===== src/rtl/bcd_display_if.sv =====
// Bundles the counter-facing inputs and display-facing outputs of the BCD display mux.
interface bcd_display_if;
  logic [3:0] units;
  logic [3:0] tens;
  logic       f;
  logic [6:0] seg;
  logic [1:0] an;

  modport master (output units, output tens, output f, input seg, input an);
  modport slave  (input units, input tens, input f, output seg, output an);
endinterface


===== src/rtl/bcd_display_mux.sv =====
// Time-multiplexed 2-digit 7-segment driver with per-frame input snapshot,
// leading-zero blanking, flag-driven blink and an inter-digit guard gap.
module bcd_display_mux #(
  parameter int REFRESH_DIV    = 4,
  parameter int GUARD_CYCLES   = 1,
  parameter int BLINK_FRAMES   = 64,
  parameter int BLANK_LZ       = 1,
  parameter int SEG_ACTIVE_LOW = 0,
  parameter int AN_ACTIVE_LOW  = 0
) (
  input  logic         clk,
  input  logic         reset,
  bcd_display_if.slave disp
);

  localparam int MAX_DWELL = (REFRESH_DIV > GUARD_CYCLES) ? REFRESH_DIV : GUARD_CYCLES;
  localparam int DW        = (MAX_DWELL > 1) ? $clog2(MAX_DWELL) : 1;
  localparam int FW        = (BLINK_FRAMES > 1) ? $clog2(BLINK_FRAMES) : 1;

  localparam logic [DW-1:0] REF_LAST = DW'(REFRESH_DIV - 1);
  localparam logic [DW-1:0] GRD_LAST = DW'(GUARD_CYCLES - 1);
  localparam logic [FW-1:0] FRM_LAST = FW'(BLINK_FRAMES - 1);
  localparam logic [6:0]    SEG_OFF  = (SEG_ACTIVE_LOW != 0) ? 7'h7F : 7'h00;
  localparam logic [1:0]    AN_OFF   = (AN_ACTIVE_LOW != 0) ? 2'b11 : 2'b00;

  typedef enum logic [2:0] {
    S_LOAD  = 3'd0,
    S_UNITS = 3'd1,
    S_GAP0  = 3'd2,
    S_TENS  = 3'd3,
    S_GAP1  = 3'd4
  } state_t;

  state_t        state_q, state_d;
  logic [DW-1:0] dwell_q, dwell_d;
  logic [3:0]    sh_u_q, sh_u_d;
  logic [3:0]    sh_t_q, sh_t_d;
  logic          sh_f_q, sh_f_d;
  logic [FW-1:0] frame_cnt_q, frame_cnt_d;
  logic          blink_phase_q, blink_phase_d;
  logic          dark_q, dark_d;
  logic [6:0]    seg_q, seg_d;
  logic [1:0]    an_q, an_d;
  logic          dwell_last_s;
  logic [6:0]    seg_lit_s;
  logic [1:0]    an_lit_s;

  function automatic logic [6:0] dec7(input logic [3:0] d);
    logic [6:0] r;
    case (d)
      4'd0:    r = 7'h3F;
      4'd1:    r = 7'h06;
      4'd2:    r = 7'h5B;
      4'd3:    r = 7'h4F;
      4'd4:    r = 7'h66;
      4'd5:    r = 7'h6D;
      4'd6:    r = 7'h7D;
      4'd7:    r = 7'h07;
      4'd8:    r = 7'h7F;
      4'd9:    r = 7'h6F;
      default: r = 7'h40;
    endcase
    return r;
  endfunction

  // Frame sequencer, snapshot capture and blink bookkeeping.
  always_comb begin
    state_d       = state_q;
    dwell_d       = dwell_q;
    sh_u_d        = sh_u_q;
    sh_t_d        = sh_t_q;
    sh_f_d        = sh_f_q;
    frame_cnt_d   = frame_cnt_q;
    blink_phase_d = blink_phase_q;
    dark_d        = dark_q;
    if ((state_q == S_UNITS) || (state_q == S_TENS)) begin
      dwell_last_s = (dwell_q == REF_LAST);
    end else begin
      dwell_last_s = (dwell_q == GRD_LAST);
    end
    case (state_q)
      S_LOAD: begin
        state_d = S_UNITS;
        dwell_d = {DW{1'b0}};
        sh_u_d  = disp.units;
        sh_t_d  = disp.tens;
        sh_f_d  = disp.f;
        // The frame being started is dark when the phase entering it was already set.
        dark_d  = blink_phase_q & disp.f;
        if (disp.f) begin
          if (frame_cnt_q == FRM_LAST) begin
            frame_cnt_d   = {FW{1'b0}};
            blink_phase_d = ~blink_phase_q;
          end else begin
            frame_cnt_d   = frame_cnt_q + FW'(1);
            blink_phase_d = blink_phase_q;
          end
        end else begin
          frame_cnt_d   = {FW{1'b0}};
          blink_phase_d = 1'b0;
        end
      end
      S_UNITS, S_GAP0, S_TENS, S_GAP1: begin
        if (dwell_last_s) begin
          dwell_d = {DW{1'b0}};
          case (state_q)
            S_UNITS: state_d = S_GAP0;
            S_GAP0:  state_d = S_TENS;
            S_TENS:  state_d = S_GAP1;
            default: state_d = S_LOAD;
          endcase
        end else begin
          dwell_d = dwell_q + DW'(1);
        end
      end
      default: begin
        state_d = S_LOAD;
        dwell_d = {DW{1'b0}};
      end
    endcase
  end

  // Next output levels are decoded from next-state registers so the ports come straight off flops.
  always_comb begin
    an_lit_s  = 2'b00;
    seg_lit_s = 7'h00;
    if (!dark_d) begin
      case (state_d)
        S_UNITS: begin
          an_lit_s  = 2'b01;
          seg_lit_s = dec7(sh_u_d);
        end
        S_TENS: begin
          if ((BLANK_LZ != 0) && (sh_t_d == 4'd0)) begin
            an_lit_s  = 2'b00;
            seg_lit_s = 7'h00;
          end else begin
            an_lit_s  = 2'b10;
            seg_lit_s = dec7(sh_t_d);
          end
        end
        default: begin
          an_lit_s  = 2'b00;
          seg_lit_s = 7'h00;
        end
      endcase
    end else begin
      an_lit_s  = 2'b00;
      seg_lit_s = 7'h00;
    end
    seg_d = (SEG_ACTIVE_LOW != 0) ? ~seg_lit_s : seg_lit_s;
    an_d  = (AN_ACTIVE_LOW != 0) ? ~an_lit_s : an_lit_s;
  end

  // State and output registers; reset drives the ports to the off level immediately.
  always_ff @(posedge clk or posedge reset) begin
    if (reset) begin
      state_q       <= S_LOAD;
      dwell_q       <= {DW{1'b0}};
      sh_u_q        <= 4'd0;
      sh_t_q        <= 4'd0;
      sh_f_q        <= 1'b0;
      frame_cnt_q   <= {FW{1'b0}};
      blink_phase_q <= 1'b0;
      dark_q        <= 1'b0;
      seg_q         <= SEG_OFF;
      an_q          <= AN_OFF;
    end else begin
      state_q       <= state_d;
      dwell_q       <= dwell_d;
      sh_u_q        <= sh_u_d;
      sh_t_q        <= sh_t_d;
      sh_f_q        <= sh_f_d;
      frame_cnt_q   <= frame_cnt_d;
      blink_phase_q <= blink_phase_d;
      dark_q        <= dark_d;
      seg_q         <= seg_d;
      an_q          <= an_d;
    end
  end

  assign disp.seg = seg_q;
  assign disp.an  = an_q;

endmodule


===== src/flat_wrapper.sv =====
// flat-port wrapper written by rule: the top's interface ports become plain ports
module bcd_display_mux_flat 
#(
  parameter int REFRESH_DIV    = 4,
  parameter int GUARD_CYCLES   = 1,
  parameter int BLINK_FRAMES   = 64,
  parameter int BLANK_LZ       = 1,
  parameter int SEG_ACTIVE_LOW = 0,
  parameter int AN_ACTIVE_LOW  = 0
)
  (clk, reset, disp_units, disp_tens, disp_f, disp_seg, disp_an);
  bcd_display_if disp_i ();
  input  logic clk;
  input  logic reset;
  input wire logic [$bits(disp_i.units)-1:0] disp_units;
  input wire logic [$bits(disp_i.tens)-1:0] disp_tens;
  input wire logic [$bits(disp_i.f)-1:0] disp_f;
  output wire logic [$bits(disp_i.seg)-1:0] disp_seg;
  output wire logic [$bits(disp_i.an)-1:0] disp_an;
  assign disp_i.units = disp_units;
  assign disp_i.tens = disp_tens;
  assign disp_i.f = disp_f;
  assign disp_seg = disp_i.seg;
  assign disp_an = disp_i.an;
  bcd_display_mux #(.REFRESH_DIV(REFRESH_DIV), .GUARD_CYCLES(GUARD_CYCLES), .BLINK_FRAMES(BLINK_FRAMES), .BLANK_LZ(BLANK_LZ), .SEG_ACTIVE_LOW(SEG_ACTIVE_LOW), .AN_ACTIVE_LOW(AN_ACTIVE_LOW)) u_core (.clk(clk), .reset(reset), .disp(disp_i));
endmodule

===== config.mk =====
export PLATFORM = ihp-sg13g2
export DESIGN_NAME = bcd_display_mux_flat
export DESIGN_NICKNAME = d
export VERILOG_FILES = /design/src/rtl/bcd_display_if.sv /design/src/rtl/bcd_display_mux.sv /design/src/flat_wrapper.sv
export SDC_FILE = /design/constraint.sdc
export NUM_CORES = 1
export LEC_CHECK = 0
export BUFFER_PORTS_ARGS = -buffer_cell sg13g2_buf_2
export CAP_MARGIN = 15
export CORE_ASPECT_RATIO = 1.75
export CORE_MARGIN = 20
export CORE_UTILIZATION = 42
export DETAILED_ROUTE_END_ITERATION = 8
export MAX_ROUTING_LAYER = Metal4
export SLEW_MARGIN = 0
export SYNTH_ARGS = -nofsm -noshare
export SYNTH_HDL_FRONTEND = slang
export SYNTH_SLANG_ARGS = --single-unit

===== constraint.sdc =====
create_clock -name clk -period 1.4 [get_ports clk]
set_input_delay 0.14 -clock clk [delete_from_list [all_inputs] [get_ports clk]]
set_output_delay 0.14 -clock clk [all_outputs]
set_load 0.005 [all_outputs]

==> flow_summary.ini, run 1 <==
[sta]
finalCritPeriodShare_pct = 87.5
drv_fanout = 0
holdWs_ns = 0.181
grt_setup_unrepaired = false
final-max-slew-violation-count = 0
fmax_ghz = 0.816
hold_viol = 0
post-route-min-period_ns = 1.23
fin_setup_tns_ns = 0
finalSetupViolations = 0
worst_pin_slew_ns = 0.251
finClkSkew_ns = 0.00418
max-slew-margin-rel_pct = 90.0

[die]
rows = 29
die_area_um2 = 16500
ioPinCount = 20
start_util_pct = 44.3
num_tap_cells = 0
coreArea_um2 = 7210
die_h_um = 155
dieWidth_um = 106

[synthesis]
yosysWarnings = 1
ys_seq_area_share_pct = 46.0
yosys.cell_types.count = 32
syn_nets = 207
syn_area_um2 = 3200
syn_avg_cell_area_um2 = 16.3
netlist_instances = 196
yosys_register_bits = 30

[clocking]
numClockSinks = 30
clkTransAtPathRegs_ns = 0.03
ctsHoldBuffers = 0
post-cts-setup-buffers = 0
cts_resized = 0
cts_root_buffer = buf_4
htree_levels = 3
clock_latency_ns = 0.22
cts_buffer_depth = 2
cts_made_buffers = 9
cts_tree = built

[power_and_ir_drop]
vdd_drop_max_uv = 2840
powerDensity_nw_per_um2 = 511
p_leak_nw = 246

[run_status]
outcome = finished, final reports clean

[global_route]
grt_max_degree = 9
grt_overflow = 0
antenna_found_initial = 0
grt_use_total_pct = 7.06
grt_pass1_vias = 1402
grt_pass1_wl_mm = 8.76

[worst_setup_path]
path_max_fanout = 7
worstPathRequired_ns = 1.49
worstSetupStartpointType = flip-flop
slowest_stage = dfrbpq_1
end_kind = flip-flop
critical_path_buf_inv_count = 2
worst-setup-path-type = reg2reg
cp_cell_sequence = or3_1 > buf_1 > buf_2 > mux2_1 > nor3_1 > o21ai_1
path_delay_family = buffers and inverters
arrival_ns = 1.32
slowest_delay_ns = 0.23

[route]
drtAntennaViolNets = 0
vias = 1465
wl_per_cell_um = 22.7
via_per_inst = 6.23
dr_wl_metal3_mm = 1.85
wl_metal4_um = 149
wl_metal2_mm = 3.34
drc = 0
wl_mm = 5.33
drt_iter0_drc = 98
dr.pass1.iters = 4

[placement]
io_buffer_count = 19
dp_hpwl_mm = 4.16
place_inst = 224
gp_congestion = 0.590

[cells_and_area]
fin_cells = 235
area_growth_pct = 9.65
final_cell_mix = dfrbpq_1 (30), o21ai_1 (27), buf_2 (26)
fillerInstances = 440
fin_nets = 246
drive_gt1_share_pct = 16.2
final_common_cell = dfrbpq_1
antennaDiodeCount = 0

[run]
cap_violations = 0

[hold_path]
min_path_type = in2reg
## final cells by class
| type | count | area (um2) | area share (%) |
|---|---|---|---|
| Clock inverter | 2 | 10.9 | 0.311 |
| Timing Repair Buffer | 37 | 316 | 9.01 |
| Inverter | 12 | 65.3 | 1.86 |
| Sequential cell | 30 | 1470 | 41.9 |
| Clock buffer | 9 | 131 | 3.73 |
| Multi-Input combinational cell | 145 | 1510 | 43.1 |
## per-layer routing
layer / global-route usage [%] / share of wire, %
Metal5: - / 0
Metal4: 0 / 2.8
Metal3: 6.11 / 35
Metal2: 15.3 / 63
## synthesized netlist by cell type, drive strengths merged
cell type | instances | area (um2)
dfrbpq | 30 | 1470
o21ai | 27 | 245
a21oi | 14 | 127
inv | 12 | 65.3
mux2 | 11 | 201
nand3 | 11 | 99.8
nor2 | 11 | 79.8
nand2 | 10 | 72.6
nand2b | 10 | 90.7
nor3 | 10 | 98.0
buf | 9 | 149
a21o | 5 | 63.5
a22oi | 5 | 54.2
nor2b | 5 | 45.4
xnor2 | 5 | 72.6
nand3b | 4 | 50.8
and2 | 3 | 27.2
or2 | 3 | 27.2
and4 | 2 | 29.0
nand4 | 2 | 21.8
or4 | 2 | 29.0
a221oi | 1 | 14.5
and3 | 1 | 12.7
nor4 | 1 | 21.8
or3 | 1 | 12.7
xor2 | 1 | 14.5
## final timing paths
path	start	end	slack, ns	depth (start not counted)
max in group asynchronous	reset	u_core.sh_t_q[2]	0.81	4
worst max-delay path	u_core.state_q[2]	u_core.disp.seg[2]	0.17	6
worst max register to register	u_core.state_q[2]	u_core.disp.seg[2]	0.17	6
worst min-delay path	disp_tens[2]	u_core.sh_t_q[2]	0.18	2
min in group asynchronous	reset	u_core.state_q[0]	0.21	2
worst min register to register	u_core.dark_q	u_core.dark_q	0.32	2
## per-stage QoR
stage / setup slack, ns / utilization (%) / cell area [um2] / power [mW]
floorplan: 0.283 / - / 3200 / 1.32
global placement: 0.205 / 46.6 / 3360 / 1.36
detailed placement: 0.198 / 46.6 / 3360 / 1.36
CTS: 0.163 / 48.6 / 3500 / 1.80
global route: 0.0666 / 48.6 / 3500 / 1.86
finish: 0.175 / 48.6 / 3500 / 1.79
## flip-flops by register name, summed over array words and instances, names as in the netlist
name	cells
u_core.disp.seg	7
u_core.frame_cnt_q	6
u_core.sh_t_q	4
u_core.sh_u_q	4
u_core.state_q	3
u_core.disp.an	2
u_core.dwell_q	2
u_core.blink_phase_q	1
u_core.dark_q	1
## worst register-to-register path, stage delays in order, from the launching register on
cell and delay [ns]:
dfrbpq_1 0.23, or3_1 0.11, buf_1 0.15, buf_2 0.16, mux2_1 0.22, nor3_1 0.15, o21ai_1 0.09
## power breakdown
part,switching [mW],total [mW],internal [mW]
logic,0.0721,0.138,0.0656
registers,0.0286,1.22,1.19
clock network,0.197,0.436,0.238
## cells by family after synthesis
logic type                Yosys count  share of synthesized area [%]
buffers and inverters              21                           6.70
muxes                              11                           6.30
AOI/OAI and AO/OA                  52                           15.8
DFF                                30                           46.0
and+or+nand+nor                    76                           22.5
xor gates and xnor gates            6                           2.73
Power figures use the tool's default switching activity.
==> run 2: changes to the inputs <==
Settings changed: ABC_AREA set to 1, CORE_ASPECT_RATIO 1.75 to not set, SLEW_MARGIN 0 to 20.
Clock period 1.4 ns to 1.5 ns, I/O delays scaled along.
==> run 2 against run 1 <==
Global-route usage is 0.70 points lower. Via count down 16%. Non-clock buffer count is 4 lower. Combinational power decreased by 33%. Critical path depth rose by 4. Sequential share of layout area increased by 5.1 points. Synthesized cell count fell by 3.6%.
==> flow_summary.ini, run 2 <==
[placement]
gp_congestion = 0.593
io_buffer_count = 19
dp_hpwl_mm = 3.47
post-place-ws_ns = 0.100

[route]
wl_mm = 4.42
wl_per_cell_um = 19.0
dr.pass1.iters = 4
drc = 0
drtAntennaViolNets = 0
drt_iter0_drc = 35
vias = 1235
via_per_inst = 5.32

[run]
cap_violations = 0

[worst_setup_path]
worstSetupStartpoint = u_core.state_q[0]
arrival_ns = 1.48
end_kind = flip-flop
r2r-start = u_core.state_q[0]
worst-setup-path-type = reg2reg
timing.rr.end = u_core.disp.seg[0]
worstSetupStartpointType = flip-flop
slowest_delay_ns = 0.23
ff2ff_setup_slack_ns = 0.11
reg2regPathDepth = 10
slowest_stage = dfrbpq_1
critical_path_buf_inv_count = 2
cp_cell_sequence = nor2_2 > nand2_2 > buf_1 > nand2_1 > o21ai_1 > inv_1 > a21oi_1 > nor3_2 > nand2_1 > nand2_1
worstPathRequired_ns = 1.60
cp_common_cell = nand2_1
path_delay_family = simple AND/OR/NAND/NOR gates
path_max_fanout = 8

[global_route]
grt_pass1_vias = 1283
use_metal2_pct = 9.65
grt_overflow = 0
grt_max_degree = 9
metal3_usage_pct = 8.66
grt_pass1_wl_mm = 6.96
metal4_usage_pct = 0
antenna_found_initial = 0
grt_use_total_pct = 6.35
grt-busiest-layer = Metal2

[sta]
finClkSkew_ns = 0.00744
post-route-min-period_ns = 1.39
holdWs_ns = 0.118
drv_fanout = 0
fin_ws_ns = 0.115
fmax_ghz = 0.722
final-max-slew-violation-count = 0
finalCritPeriodShare_pct = 92.3
finalSetupViolations = 0
max-slew-margin-rel_pct = 90.7
worst_pin_slew_ns = 0.234
hold_viol = 0

[die]
ioPinCount = 20
start_util_pct = 45.0
die_h_um = 121
die_area_um2 = 14500
num_tap_cells = 0
dieWidth_um = 121
rows = 20
coreArea_um2 = 6060

[synthesis]
syn_area_um2 = 2730
yosysWarnings = 1
synthMostInstantiatedCell = nand2_1
ys_top_cells_by_count = nand2_1 (53), dfrbpq_1 (30), inv_1 (28), nor2_1 (20), o21ai_1 (13)
ys_seq_area_share_pct = 53.9
syn_nets = 200
netlist_instances = 189
yosys_register_bits = 30
synth-main-ff-cell = dfrbpq_1
synth_top_area_share_pct = 53.9
synth_top_cell_by_area = dfrbpq_1
synth_area_leaders = dfrbpq_1 (54%), nand2_1 (14%), inv_1 (5.6%)
syn_avg_cell_area_um2 = 14.4
yosys.cell_types.count = 20

[clocking]
cts_made_buffers = 9
clkTransAtPathRegs_ns = 0.04
cts_tree = built
ctsHoldBuffers = 0
clock_latency_ns = 0.22
cts_buffer_depth = 2
cts_root_buffer = buf_4
numClockSinks = 30
cts_resized = 0
htree_levels = 3

[hold_path]
hold_path_end = u_core.blink_phase_q
hp-start = disp_f
hold_depth = 3
min_path_type = in2reg

[cells_and_area]
final_common_cell = nand2_1
fillerInstances = 354
post-route-util_pct = 51.6
largest_reg_flops = 7
drive_gt1_share_pct = 16.4
area_growth_pct = 14.6
fin_nets = 243
antennaDiodeCount = 0
final_cell_mix = nand2_1 (53), inv_1 (30), dfrbpq_1 (30)

[power_and_ir_drop]
powerDensity_nw_per_um2 = 514
vdd_drop_max_uv = 2760
p_leak_nw = 197

[run_status]
outcome = finished, final reports clean
## run 2: layout make-up
type	instances	area (um2)	share of cell area [%]
Clock buffer	9	131	4.18
Multi-Input combinational cell	129	1080	34.4
Sequential cell	30	1470	47.0
Clock inverter	2	10.9	0.348
Inverter	29	160	5.11
Timing Repair Buffer	33	279	8.94
## run 2: per-stage QoR
stage	setup TNS [ns]	power, mW	cells	cell area, um2
finish	0	1.61	232	3130
global route	-0.0229	1.66	232	3130
CTS	0	1.62	227	3090
detailed placement	0	1.21	216	2940
global placement	0	1.21	216	2940
floorplan	0	1.18	189	2730
## run 2: worst max-delay path by stage
stage	end	cells after the start
3_3_place_gp	u_core.disp.seg[1]	9
6_report	u_core.disp.seg[0]	10
3_5_place_dp	u_core.disp.seg[0]	10
2_1_floorplan	u_core.disp.seg[1]	8
4_1_cts	u_core.disp.seg[0]	10
5_1_grt	u_core.disp.seg[0]	10
## run 2: worst min-delay path, delay by kind of cell
family                 cells  cell delay [ns]
and+or+nand+nor            1             0.04
AOI/OAI and AO/OA          1             0.04
buffers and inverters      1             0.07
## run 2: report_power, final
group          switching (mW)  total (mW)  internal (mW)
Sequential            0.00568        1.11           1.10
Combinational          0.0560      0.0922         0.0362
Clock                   0.185       0.408          0.223
Total                   0.246        1.61           1.36
## run 2: cell families (layout without fill, tap and decap cells)
family                 after synthesis  count (layout)  synth area share, %
AND/OR/NAND/NOR                    102             102                 29.8
flip-flops                          30              30                 53.9
buffers and inverters               30              73                 6.72
AO/OA/AOI/OAI                       26              26                 9.11
XOR/XNOR                             1               1                0.532
## run 2: metal layers
layer	wire, um	vias to the layer above
Metal4	57	0
Metal5	0	-
Metal3	2210	8
Metal2	2160	528
Metal1	-	699
## run 2: timing repair
| action | CTS | global route |
|---|---|---|
| hold endpoints to repair | 0 | 0 |
| endpoints found under the setup margin | 0 | 7 |
| setup buffers | 0 | 5 |
